File: src/rtl/uart_rx_cfg.sv
// uart_rx_cfg: configurable UART receiver with 3-sample majority voting and valid/ready output
module uart_rx_cfg #(
  parameter int CLOCK_FREQUENCY = 100_000_000,
  parameter int BAUD_RATE       = 115_200,
  parameter int DATA_BITS       = 8,
  parameter int PARITY          = 0,
  parameter int STOP_BITS       = 1
) (
  input  logic                 clk,
  input  logic                 rst_n,
  input  logic                 rxd,
  output logic [DATA_BITS-1:0] rx_data,
  output logic                 rx_valid,
  input  logic                 rx_ready,
  output logic                 parity_err,
  output logic                 frame_err,
  output logic                 overrun,
  output logic                 break_det,
  output logic                 busy
);
  localparam int BIT_TICKS = CLOCK_FREQUENCY / BAUD_RATE;
  localparam int HALF      = BIT_TICKS / 2;
  localparam int TW        = $clog2(BIT_TICKS);
  localparam logic [TW-1:0] T_LAST = TW'(BIT_TICKS - 1);
  localparam logic [TW-1:0] T_SM0  = TW'(HALF - 1);
  localparam logic [TW-1:0] T_SM1  = TW'(HALF);
  localparam logic [TW-1:0] T_SPT  = TW'(HALF + 1);
  localparam logic [3:0] B_DLAST = 4'(DATA_BITS - 1);
  localparam logic [3:0] B_SLAST = 4'(STOP_BITS - 1);
  localparam logic PAR_ODD = (PARITY == 2);

  typedef enum logic [2:0] {S_IDLE, S_START, S_DATA, S_PAR, S_STOP} state_t;

  state_t                 state_q, state_d;
  logic [TW-1:0]          tick_q, tick_d;
  logic [1:0]             smp_q, smp_d;
  logic [3:0]             bit_q, bit_d;
  logic [DATA_BITS-1:0]   shift_q, shift_d;
  logic                   par_bad_q, par_bad_d;
  logic                   stop_bad_q, stop_bad_d;
  logic                   nz_q, nz_d;
  logic                   done_q, done_d;
  logic [DATA_BITS-1:0]   rx_data_q, rx_data_d;
  logic                   rx_valid_q, rx_valid_d;
  logic                   parity_err_q, parity_err_d;
  logic                   frame_err_q, frame_err_d;
  logic                   overrun_q, overrun_d;
  logic                   break_det_q, break_det_d;
  logic                   meta_q, s_rxd_q, hist_q;
  logic                   maj, spt, wrap, brk, load, drop;

  assign maj  = (smp_q[0] & smp_q[1]) | (smp_q[0] & s_rxd_q) | (smp_q[1] & s_rxd_q);
  assign spt  = tick_q == T_SPT;
  assign wrap = tick_q == T_LAST;
  assign brk  = ~nz_q;
  assign load = done_q & ~brk & (~rx_valid_q | rx_ready);
  assign drop = done_q & ~brk & rx_valid_q & ~rx_ready;

  assign rx_data    = rx_data_q;
  assign rx_valid   = rx_valid_q;
  assign parity_err = parity_err_q;
  assign frame_err  = frame_err_q;
  assign overrun    = overrun_q;
  assign break_det  = break_det_q;
  assign busy       = state_q != S_IDLE;

  // Two-flop synchroniser plus edge history; all idle high so reset release never looks like a start
  always_ff @(posedge clk or negedge rst_n) begin
    if (!rst_n) begin
      meta_q  <= 1'b1;
      s_rxd_q <= 1'b1;
      hist_q  <= 1'b1;
    end else begin
      meta_q  <= rxd;
      s_rxd_q <= meta_q;
      hist_q  <= s_rxd_q;
    end
  end

  // Frame FSM, bit timer, shifter and output holding registers
  always_ff @(posedge clk or negedge rst_n) begin
    if (!rst_n) begin
      state_q      <= S_IDLE;
      tick_q       <= '0;
      smp_q        <= '0;
      bit_q        <= '0;
      shift_q      <= '0;
      par_bad_q    <= 1'b0;
      stop_bad_q   <= 1'b0;
      nz_q         <= 1'b0;
      done_q       <= 1'b0;
      rx_data_q    <= '0;
      rx_valid_q   <= 1'b0;
      parity_err_q <= 1'b0;
      frame_err_q  <= 1'b0;
      overrun_q    <= 1'b0;
      break_det_q  <= 1'b0;
    end else begin
      state_q      <= state_d;
      tick_q       <= tick_d;
      smp_q        <= smp_d;
      bit_q        <= bit_d;
      shift_q      <= shift_d;
      par_bad_q    <= par_bad_d;
      stop_bad_q   <= stop_bad_d;
      nz_q         <= nz_d;
      done_q       <= done_d;
      rx_data_q    <= rx_data_d;
      rx_valid_q   <= rx_valid_d;
      parity_err_q <= parity_err_d;
      frame_err_q  <= frame_err_d;
      overrun_q    <= overrun_d;
      break_det_q  <= break_det_d;
    end
  end

  // Next-state: start detection, per-bit majority sampling, early exit at the last stop sample
  always_comb begin
    state_d    = state_q;
    tick_d     = (state_q == S_IDLE || wrap) ? '0 : tick_q + 1'b1;
    smp_d      = {tick_q == T_SM1 ? s_rxd_q : smp_q[1], tick_q == T_SM0 ? s_rxd_q : smp_q[0]};
    bit_d      = bit_q;
    shift_d    = shift_q;
    par_bad_d  = par_bad_q;
    stop_bad_d = stop_bad_q;
    nz_d       = nz_q;
    done_d     = 1'b0;
    case (state_q)
      S_IDLE: begin
        if (hist_q && !s_rxd_q) begin
          state_d    = S_START;
          bit_d      = '0;
          par_bad_d  = 1'b0;
          stop_bad_d = 1'b0;
          nz_d       = 1'b0;
        end
      end
      S_START: begin
        if (spt && maj) state_d = S_IDLE;
        else if (wrap) state_d = S_DATA;
      end
      S_DATA: begin
        if (spt) begin
          shift_d = {maj, shift_q[DATA_BITS-1:1]};
          nz_d    = nz_q | maj;
        end
        if (wrap) begin
          bit_d = (bit_q == B_DLAST) ? '0 : bit_q + 1'b1;
          if (bit_q == B_DLAST) state_d = (PARITY != 0) ? S_PAR : S_STOP;
        end
      end
      S_PAR: begin
        if (spt) begin
          par_bad_d = (^shift_q ^ maj) != PAR_ODD;
          nz_d      = nz_q | maj;
        end
        if (wrap) state_d = S_STOP;
      end
      S_STOP: begin
        if (spt) begin
          stop_bad_d = stop_bad_q | ~maj;
          nz_d       = nz_q | maj;
        end
        if (spt && bit_q == B_SLAST) begin
          state_d = S_IDLE;
          done_d  = 1'b1;
        end else if (wrap) begin
          bit_d = bit_q + 1'b1;
        end
      end
      default: state_d = S_IDLE;
    endcase
  end

  // Output handshake: load on completion unless a held word is still unread, then drop and flag overrun
  always_comb begin
    rx_valid_d   = load | (rx_valid_q & ~rx_ready);
    rx_data_d    = load ? shift_q : rx_data_q;
    parity_err_d = load ? par_bad_q : parity_err_q;
    frame_err_d  = load ? stop_bad_q : frame_err_q;
    overrun_d    = drop;
    break_det_d  = done_q & brk;
  end
endmodule
File: config.mk
export PLATFORM = ihp-sg13g2
export DESIGN_NAME = uart_rx_cfg
export DESIGN_NICKNAME = d
export VERILOG_FILES = /design/src/rtl/uart_rx_cfg.sv
export SDC_FILE = /design/constraint.sdc
export NUM_CORES = 1
export LEC_CHECK = 0
export BUFFER_PORTS_ARGS = -buffer_cell sg13g2_buf_2
export CORE_ASPECT_RATIO = 1.1
export CORE_MARGIN = 30
export CORE_UTILIZATION = 25
export CTS_CLUSTER_SIZE = 7
export DETAILED_ROUTE_END_ITERATION = 10
export REMOVE_ABC_BUFFERS = 1
export SYNTH_ARGS = -nofsm -noshare
export SYNTH_HDL_FRONTEND = slang
export SYNTH_SLANG_ARGS = --single-unit
export TNS_END_PERCENT = 50
File: constraint.sdc
create_clock -name clk -period 1.9 [get_ports clk]
set_input_delay 0.095 -clock clk [delete_from_list [all_inputs] [get_ports clk]]
set_output_delay 0.095 -clock clk [all_outputs]
set_load 0.05 [all_outputs]
==> impl_metrics.py, run 1 <==
metrics = {
    "run_status": {
        "outcome": "completed",
    },
    "timing": {
        "timing.setup.tns_ns": 0,
        "hold_viol_final": 0,
        "skew_ns": 0.00472,
        "relSlewSlack_pct": 89.9,
        "drv_fanout": 0,
        "rsz0062_at_grt": "no",
        "report.final.slew_viol_count": 0,
        "fin_ws_ns": 0.645,
        "timing.fmax_mhz": 797,
        "period_needed_ns": 1.25,
        "finalSetupViolations": 0,
        "min_period_over_period_pct": 66.0,
        "tightestPinTransition_ns": 0.254,
    },
    "final_layout": {
        "finalInstanceArea_um2": 4240,
        "diodes": 0,
        "fin_nets": 233,
        "area_growth_pct": 8.70,
        "drive_gt1_share_pct": 14.0,
        "utilization_pct": 27.8,
    },
    "critical_path": {
        "crit_chain": "and2_2 > nand4_1 > or4_1 > mux2_1",
        "cp_slowest_stage_delay_ns": 0.39,
        "r2r-start": "tick_q[5]$_DFF_PN0_",
        "critical_path.startpoint": "tick_q[5]$_DFF_PN0_",
        "cp_max_fo": 8,
        "cp.required_ns": 2.01,
        "path_buf_inv": 0,
        "slowest_stage": "or4_1",
        "critPathKind": "reg -> reg",
        "crit_path_start_kind": "register",
        "arrival_ns": 1.37,
        "cp-end-kind": "register",
        "critPathTopFamily": "simple AND/OR/NAND/NOR gates",
    },
    "synthesis": {
        "synth.avg_cell_area_um2": 20.1,
        "yosys.area_share.xor_xnor_pct": 6.70,
        "synth.distinct_cells": 30,
        "synth-compound-area-share_pct": 4.93,
        "syn_inst": 194,
        "synth_area_um2": 3900,
        "synth_comb_area_leader": "simple AND/OR/NAND/NOR gates",
        "ys_warn_count": 1,
        "ys_seq_elements": 47,
        "synth_simple_gate_area_share_pct": 17.9,
        "synthMuxAreaShare_pct": 9.30,
        "ys_seq_area_share_pct": 59.0,
    },
    "floorplan": {
        "fp-row-count": 34,
        "initial_core_util_pct": 25.6,
        "die_w_um": 179,
        "fp.dieH_um": 191,
        "num_io_pins": 18,
        "core_area_um2": 15200,
        "die-area_um2": 34200,
        "tap_cells": 0,
    },
    "power": {
        "ir_worst_vdd_mv": 5.30,
        "power_density_nw_per_um2": 453,
        "leakage_uw": 0.704,
    },
    "routing": {
        "drt-total-wl_mm": 5.41,
        "wirelength_metal2_mm": 2.66,
        "drt_iter0_markers": 57,
        "drc": 0,
        "wl_metal3_mm": 2.71,
        "vias": 1384,
        "wl_per_cell_um": 23.7,
        "vias_per_cell": 6.07,
        "ant_nets": 0,
        "first_pass_iters": 4,
        "route.metal4.wl_um": 37,
    },
    "placement": {
        "dp_hpwl_mm": 4.09,
        "placed_cell_area_um2": 4090,
        "pre_cts_slack_ns": 0.636,
        "portBuffers": 17,
        "globalplace.congestion": 0.478,
    },
    "global_routing": {
        "grt_antenna_before_repair": 0,
        "grt_pass1_vias": 1482,
        "track_usage_pct": 2.24,
        "grt_pass1_wl_mm": 8.65,
        "grt_max_degree": 9,
        "grt_remaining_overflow": 0,
    },
    "clock_tree": {
        "clk_pin_slew_ns": 0.05,
        "cts_max_level": 3,
        "postCtsSetupBuffers": 0,
        "postCtsResizedCells": 0,
        "cts_made_buffers": 9,
        "cts_root_buf": "buf_4",
        "clk_latency_ns": 0.23,
        "hold_buffers": 1,
        "clk_path_buf_depth": 2,
        "tritoncts": "built",
        "cts_num_sinks": 47,
    },
    "worst_hold_path": {
        "holdCritPathClass": "in -> async",
    },
    "flow_run": {
        "drv_cap": 0,
    },
}
## flip-flops by register name (all words and copies together), names as in the netlist, 2 cells and up
name / flops
tick_q: 10
rx_data: 8
shift_q: 8
bit_q: 4
state_q: 3
smp_q: 2
## layer usage
| layer | global-route usage, % | share of wire (%) |
|---|---|---|
| Metal2 | 4.88 | 49 |
| Metal3 | 4.15 | 50 |
| Metal4 | 0 | 0.68 |
| Metal5 | 0 | 0 |
## layout make-up
cell class,count,area [um2]
Multi-Input combinational cell,135,1510
Inverter,7,38.1
Clock inverter,1,5.44
Sequential cell,47,2300
Timing Repair Buffer,29,250
Clock buffer,9,131
Fill cell,1016,11000
## cell usage after synthesis, drive strengths merged
cell | instances | area (um2)
nor4 | 2 | 32.7
and2 | 4 | 38.1
nor2 | 23 | 174
inv | 7 | 38.1
nand3b | 2 | 25.4
nand2 | 13 | 98.0
o21ai | 7 | 63.5
nor3 | 2 | 18.1
nand4 | 3 | 32.7
nand3 | 8 | 72.6
or3 | 1 | 12.7
buf | 5 | 47.2
and3 | 1 | 12.7
dfrbpq | 47 | 2300
or4 | 1 | 14.5
xor2 | 6 | 87.1
a22oi | 3 | 32.5
nand2b | 8 | 72.6
a21oi | 10 | 96.2
and4 | 2 | 29.0
nor2b | 7 | 63.5
mux2 | 20 | 363
xnor2 | 12 | 174
## final timing paths
| kind | endpoint | slack [ns] | cells after the start |
|---|---|---|---|
| max in group asynchronous | rx_data[1]$_DFFE_PN0P_ | 1.35 | 3 |
| min in group clk | overrun$_DFF_PN0_ | 0.07 | 3 |
| worst min-delay path | tick_q[4]$_DFF_PN0_ | 0.03 | 1 |
| worst max-delay path | shift_q[6]$_DFFE_PN0P_ | 0.65 | 4 |
| worst max register to register | shift_q[6]$_DFFE_PN0P_ | 0.65 | 4 |
| worst min register to register | s_rxd_q$_DFF_PN1_ | 0.20 | 0 |
## kinds of logic (layout without fill, tap and decap cells)
| family | after synthesis | after routing |
|---|---|---|
| and+or+nand+nor | 77 | 77 |
| DFF | 47 | 47 |
| AOI/OAI and AO/OA | 20 | 20 |
| muxes | 20 | 20 |
| xor gates and xnor gates | 18 | 18 |
| buffers and inverters | 12 | 46 |
## stage by stage
stage	power, uW	hold slack (ns)	std cells
after global placement	1560	0.187	217
after CTS	1940	0.0239	228
after global routing	1980	0.0137	228
after detailed placement	1560	0.185	217
final	1920	0.0324	228
after floorplan	1520	0.146	189
## power by group
part | total [uW] | internal, uW | switching [uW]
clock | 378 | 175 | 202
sequential | 1430 | 1400 | 34.9
combinational | 110 | 45.6 | 64.8
## layout by cell type (no fill, tap or decap), types with 2 or more instances in the layout
cell type / n
nor2b_1: 7
nand3b_1: 2
dfrbpq_1: 47
nand3_1: 8
mux2_1: 20
a22oi_1: 3
buf_4: 9
o21ai_1: 7
and2_1: 3
buf_1: 11
nand2_1: 12
nor2_1: 21
xnor2_1: 12
nor3_1: 2
nand4_1: 3
nand2b_1: 8
a21oi_1: 9
and4_1: 2
inv_1: 8
xor2_1: 6
buf_2: 17
nor2_2: 2
(Power assumes the default switching activity.)
==> inputs of run 2 (changes only) <==
ABC_AREA = 1   (was default)
clock period = 1.2 ns   (was 1.9 ns; I/O delays follow)
==> impl_metrics.py, run 2 <==
metrics = {
    "run_status": {
        "outcome": "completed",
    },
    "synthesis": {
        "ys_warn_count": 1,
        "yosys-top-cells-area": "dfrbpq_1, nand2_1, o21ai_1",
        "ys_seq_elements": 47,
        "yosys-top-cells-count": "nand2_1, dfrbpq_1, inv_1",
        "synth.avg_cell_area_um2": 16.4,
        "synth_top_flop_cell": "dfrbpq_1",
        "synth.distinct_cells": 26,
        "ys_seq_area_share_pct": 58.1,
        "synth_top_area_cell": "dfrbpq_1",
        "synth_area_um2": 3960,
        "synth.most_common_cell": "nand2_1",
        "synth.top_cell.area_share_pct": 58.1,
        "syn_inst": 242,
    },
    "routing": {
        "route.metal4.wl_um": 65,
        "wirelength_metal2_mm": 3.37,
        "first_pass_iters": 4,
        "ant_nets": 0,
        "wl_metal3_mm": 2.74,
        "drc": 0,
        "wl_per_cell_um": 22.0,
        "vias_per_cell": 5.69,
        "drt_iter0_markers": 61,
        "vias": 1600,
        "drt-total-wl_mm": 6.17,
    },
    "clock_tree": {
        "cts_made_buffers": 9,
        "tritoncts": "built",
        "clk_path_buf_depth": 2,
        "clk_latency_ns": 0.23,
        "cts_root_buf": "buf_4",
        "clk_pin_slew_ns": 0.05,
        "cts_max_level": 3,
        "cts_num_sinks": 47,
    },
    "timing": {
        "min_period_over_period_pct": 91.2,
        "fin_ws_ns": 0.105,
        "drv_fanout": 0,
        "relSlewSlack_pct": 90.8,
        "holdWs_ns": 0.0320,
        "skew_ns": 0.00395,
        "finalSetupViolations": 0,
        "tightestPinTransition_ns": 0.231,
        "report.final.slew_viol_count": 0,
        "period_needed_ns": 1.09,
        "timing.fmax_mhz": 913,
        "hold_viol_final": 0,
    },
    "critical_path": {
        "crit_path_start_kind": "register",
        "cp.required_ns": 1.31,
        "arrival_ns": 1.21,
        "cp-end-kind": "register",
        "cp_max_fo": 5,
        "critPathKind": "reg -> reg",
    },
    "final_layout": {
        "layout_common_cells": "nand2_1, dfrbpq_1, inv_1, nor2_1, buf_2",
        "fin_nets": 286,
        "drive_gt1_share_pct": 19.2,
        "fillerInstances": 1054,
        "top_register": "tick_q",
        "area_growth_pct": 9.89,
        "largest_reg_flops": 10,
        "layout_commonest_cell": "nand2_1",
        "finalNonFillerCells": 281,
        "diodes": 0,
    },
    "power": {
        "power_density_nw_per_um2": 835,
        "switching_power_uw": 830,
        "sw_frac_of_total_pct": 22.8,
        "intPower_uw": 2800,
        "power_frac_comb_pct": 18.0,
        "p_clk_share_pct": 16.8,
        "pwr-share-seq_pct": 65.3,
        "ir_worst_vdd_mv": 16.9,
        "leakage_uw": 0.700,
    },
    "placement": {
        "placed_cells": 268,
        "globalplace.congestion": 0.497,
        "dp_hpwl_mm": 4.75,
        "pre_cts_slack_ns": 0.0680,
        "portBuffers": 17,
    },
    "floorplan": {
        "die_w_um": 180,
        "tap_cells": 0,
        "initial_core_util_pct": 25.8,
        "fp.dieH_um": 192,
        "core_area_um2": 15400,
        "fp-row-count": 34,
        "die-area_um2": 34600,
        "num_io_pins": 18,
    },
    "global_routing": {
        "grt_antenna_before_repair": 0,
        "grt_pass1_vias": 1647,
        "track_usage_pct": 2.53,
        "grt_pass1_wl_mm": 9.87,
        "grt_max_degree": 9,
        "grt_remaining_overflow": 0,
    },
    "worst_hold_path": {
        "holdCritPathClass": "in -> reg",
    },
    "flow_run": {
        "drv_cap": 0,
    },
}
-- run 2: logic make-up (layout without fill, tap and decap cells) --
| logic type | Yosys count | in the layout | share of synthesized area, % |
|---|---|---|---|
| compound gates | 31 | 31 | 7.47 |
| xor+xnor | 8 | 8 | 2.93 |
| buf+inv | 35 | 74 | 5.54 |
| flops | 47 | 47 | 58.1 |
| simple gates | 119 | 119 | 25.0 |
| mux | 2 | 2 | 0.916 |
-- run 2: power groups by stage --
stage	Combinational, uW	Clock (uW)	Sequential [uW]
2_1_floorplan	491	0	2380
4_1_cts	664	630	2370
3_3_place_gp	642	0	2390
6_report	654	609	2370
5_1_grt	741	683	2380
3_5_place_dp	658	0	2400
-- run 2: metal layers --
layer / global-route usage, % / vias to the layer above / share of wire (%)
Metal4: 0 / 0 / 1.1
Metal2: 6.34 / 705 / 55
Metal5: 0 / - / 0
Metal3: 4.04 / 14 / 44
Metal1: - / 881 / -
-- run 2: worst max-delay path, cell delays in order, from the launching register on --
cell      delay [ns]
dfrbpq_1        0.22
nand2_2         0.10
nor3_2          0.11
and2_2          0.14
nand2_1         0.08
nor2b_2         0.11
nand2_1         0.10
nand2_1         0.05
a21oi_1         0.06
-- run 2: area by class of cell --
type                            count  area (um2)  share of cell area, %
Clock buffer                        9         131                   3.00
Clock inverter                      1        5.44                  0.125
Inverter                           31         183                   4.21
Multi-Input combinational cell    160        1440                   33.1
Sequential cell                    47        2300                   52.9
Timing Repair Buffer               33         290                   6.67
-- run 2: worst paths after layout --
| path | slack [ns] | endpoint | cells past startpoint | from |
|---|---|---|---|---|
| max | 0.11 | tick_q[9]$_DFF_PN0_ | 8 | tick_q[0]$_DFF_PN0_ |
| min | 0.03 | overrun$_DFF_PN0_ | 3 | rx_ready |
| max reg2reg | 0.11 | tick_q[9]$_DFF_PN0_ | 8 | tick_q[0]$_DFF_PN0_ |
| min reg2reg | 0.20 | s_rxd_q$_DFF_PN1_ | 0 | meta_q$_DFF_PN1_ |
| max in group asynchronous | 0.75 | par_bad_q$_DFFE_PN0P_ | 3 | rst_n |
| min in group asynchronous | 0.07 | bit_q[1]$_DFFE_PN0P_ | 1 | rst_n |
-- run 2: per-stage QoR --
step / total power (uW) / setup TNS, ns / cell area [um2] / utilization [%]
floorplan: 2870 / 0 / 3920 / -
global placement: 3040 / 0 / 4180 / 27.2
detailed placement: 3050 / 0 / 4180 / 27.2
CTS: 3660 / 0 / 4330 / 28.2
global route: 3800 / -0.00359 / 4350 / 28.3
finish: 3640 / 0 / 4350 / 28.3
-- run 2: timing repair --
item	CTS	global route
endpoints found under the hold margin	1	0
setup endpoints to repair	0	7
setup buffers	0	2
hold buffers	1	0
resized for setup	0	4
==> inputs of run 3 (changes only) <==
PLACE_DENSITY = 0.47   (was default)
REMOVE_ABC_BUFFERS = default   (was 1)
==> impl_metrics.py, run 3 (synthesized netlist as in run 2, its figures left out) <==
metrics = {
    "final_layout": {
        "drive_gt1_share_pct": 18.0,
        "layout_commonest_cell": "nand2_1",
        "fin_nets": 294,
        "layout_common_cells": "nand2_1, dfrbpq_1, inv_1, nor2_1, o21ai_1",
        "diodes": 0,
        "largest_reg_flops": 10,
        "area_growth_pct": 11.4,
        "top_register": "tick_q",
        "finalInstanceArea_um2": 4410,
    },
    "timing": {
        "holdWs_ns": 0.0292,
        "period_needed_ns": 1.10,
        "drv_fanout": 0,
        "timing.setup.tns_ns": 0,
        "tightestPinTransition_ns": 0.236,
        "report.final.slew_viol_count": 0,
        "min_period_over_period_pct": 91.5,
        "relSlewSlack_pct": 90.6,
        "hold_viol_final": 0,
        "finalSetupViolations": 0,
        "timing.fmax_mhz": 911,
        "skew_ns": 0.00510,
    },
    "floorplan": {
        "num_io_pins": 18,
        "fp.dieH_um": 192,
        "die_w_um": 180,
        "die-area_um2": 34600,
        "tap_cells": 0,
        "core_area_um2": 15400,
        "fp-row-count": 34,
        "initial_core_util_pct": 25.8,
    },
    "critical_path": {
        "cp.required_ns": 1.30,
        "slowest_stage": "dfrbpq_1",
        "cp_slowest_stage_delay_ns": 0.22,
        "critPathKind": "reg -> reg",
        "cp-end-kind": "register",
        "cp_max_fo": 8,
        "cp_common_cell": "nand2_2",
        "critPathTopFamily": "simple AND/OR/NAND/NOR gates",
        "path_buf_inv": 1,
        "arrival_ns": 1.20,
        "crit_path_start_kind": "register",
        "crit_chain": "nand2_2 > nor3_2 > nand2_2 > nand2_2 > inv_4 > a21oi_2 > nand3_1 > o21ai_1",
    },
    "routing": {
        "ant_nets": 0,
        "first_pass_iters": 3,
        "drt_iter0_markers": 58,
        "vias": 1550,
        "drt-total-wl_mm": 6.12,
        "drc": 0,
        "vias_per_cell": 5.36,
        "wl_per_cell_um": 21.2,
    },
    "clock_tree": {
        "clk_pin_slew_ns": 0.05,
        "cts_made_buffers": 9,
        "clk_path_buf_depth": 2,
        "cts_num_sinks": 47,
        "tritoncts": "built",
        "clk_latency_ns": 0.23,
        "cts_max_level": 3,
        "cts_root_buf": "buf_4",
    },
    "placement": {
        "portBuffers": 17,
        "dp_hpwl_mm": 4.73,
        "globalplace.congestion": 0.475,
        "placed_cell_area_um2": 4210,
    },
    "power": {
        "ir_worst_vdd_mv": 7.34,
        "leakage_uw": 0.694,
        "switching_power_uw": 834,
        "sw_frac_of_total_pct": 22.9,
        "power_frac_comb_pct": 18.0,
        "power_density_nw_per_um2": 825,
        "pwr-share-seq_pct": 65.2,
        "p_clk_share_pct": 16.8,
        "p_total_uw": 3640,
        "intPower_uw": 2810,
    },
    "global_routing": {
        "grt_max_degree": 9,
        "grt_pass1_wl_mm": 9.99,
        "grt_pass1_vias": 1651,
        "grt_remaining_overflow": 0,
        "track_usage_pct": 2.57,
        "grt_antenna_before_repair": 0,
    },
    "flow_run": {
        "drv_cap": 0,
    },
    "worst_hold_path": {
        "holdCritPathClass": "in -> reg",
    },
    "synthesis": {
        "synth_nets": 246,
    },
    "run_status": {
        "outcome": "completed",
    },
}
-- run 3: final timing paths --
path | to | startpoint | slack [ns] | cells after the start
setup reg to reg | bit_q[0]$_DFFE_PN0P_ | tick_q[0]$_DFF_PN0_ | 0.10 | 8
max in group asynchronous | rx_valid$_DFF_PN0_ | rst_n | 0.79 | 3
setup / recovery | bit_q[0]$_DFFE_PN0P_ | tick_q[0]$_DFF_PN0_ | 0.10 | 8
hold / removal | overrun$_DFF_PN0_ | rx_ready | 0.03 | 3
hold reg to reg | s_rxd_q$_DFF_PN1_ | meta_q$_DFF_PN1_ | 0.20 | 0
min in group asynchronous | tick_q[6]$_DFF_PN0_ | rst_n | 0.06 | 1
-- run 3: repair_timing --
action	in CTS	in global routing
pin swaps	0	1
resized for setup	1	3
hold buffers	1	0
setup buffers	0	5
hold endpoints to repair	1	0
endpoints found under the setup margin	3	9
-- run 3: worst min-delay path, delay by kind of cell --
family / cells / cell delay (ns)
buffers and inverters: 1 / 0.05
and+or+nand+nor: 2 / 0.12
-- run 3: per-stage QoR --
| stage | cells | util, % | setup WS [ns] |
|---|---|---|---|
| global route | 289 | 28.7 | -0.0138 |
| CTS | 284 | 28.4 | 0.0253 |
| detailed placement | 273 | 27.4 | 0.0123 |
| finish | 289 | 28.7 | 0.102 |
| floorplan | 242 | - | 0.152 |
| global placement | 273 | 27.4 | 0.00411 |
-- run 3: per-layer routing --
metal	up-vias	global-route usage (%)	wire [um]
Metal5	-	0	0
Metal4	0	0	36
Metal3	6	4.11	2670
Metal2	645	6.46	3410
Metal1	899	-	-
-- run 3: area by class of cell --
class,instances,area (um2)
Multi-Input combinational cell,160,1450
Timing Repair Buffer,41,345
Clock buffer,9,131
Inverter,31,181
Sequential cell,47,2300
Fill cell,1071,10900
Clock inverter,1,5.44
-- run 3: power groups by stage --
stage                     sequential, uW  combinational, uW  clock, uW
after detailed placement            2400                660          0
after CTS                           2370                666        641
after global routing                2390                740        695
after floorplan                     2380                491          0
after global placement              2400                657          0
final                               2370                656        613
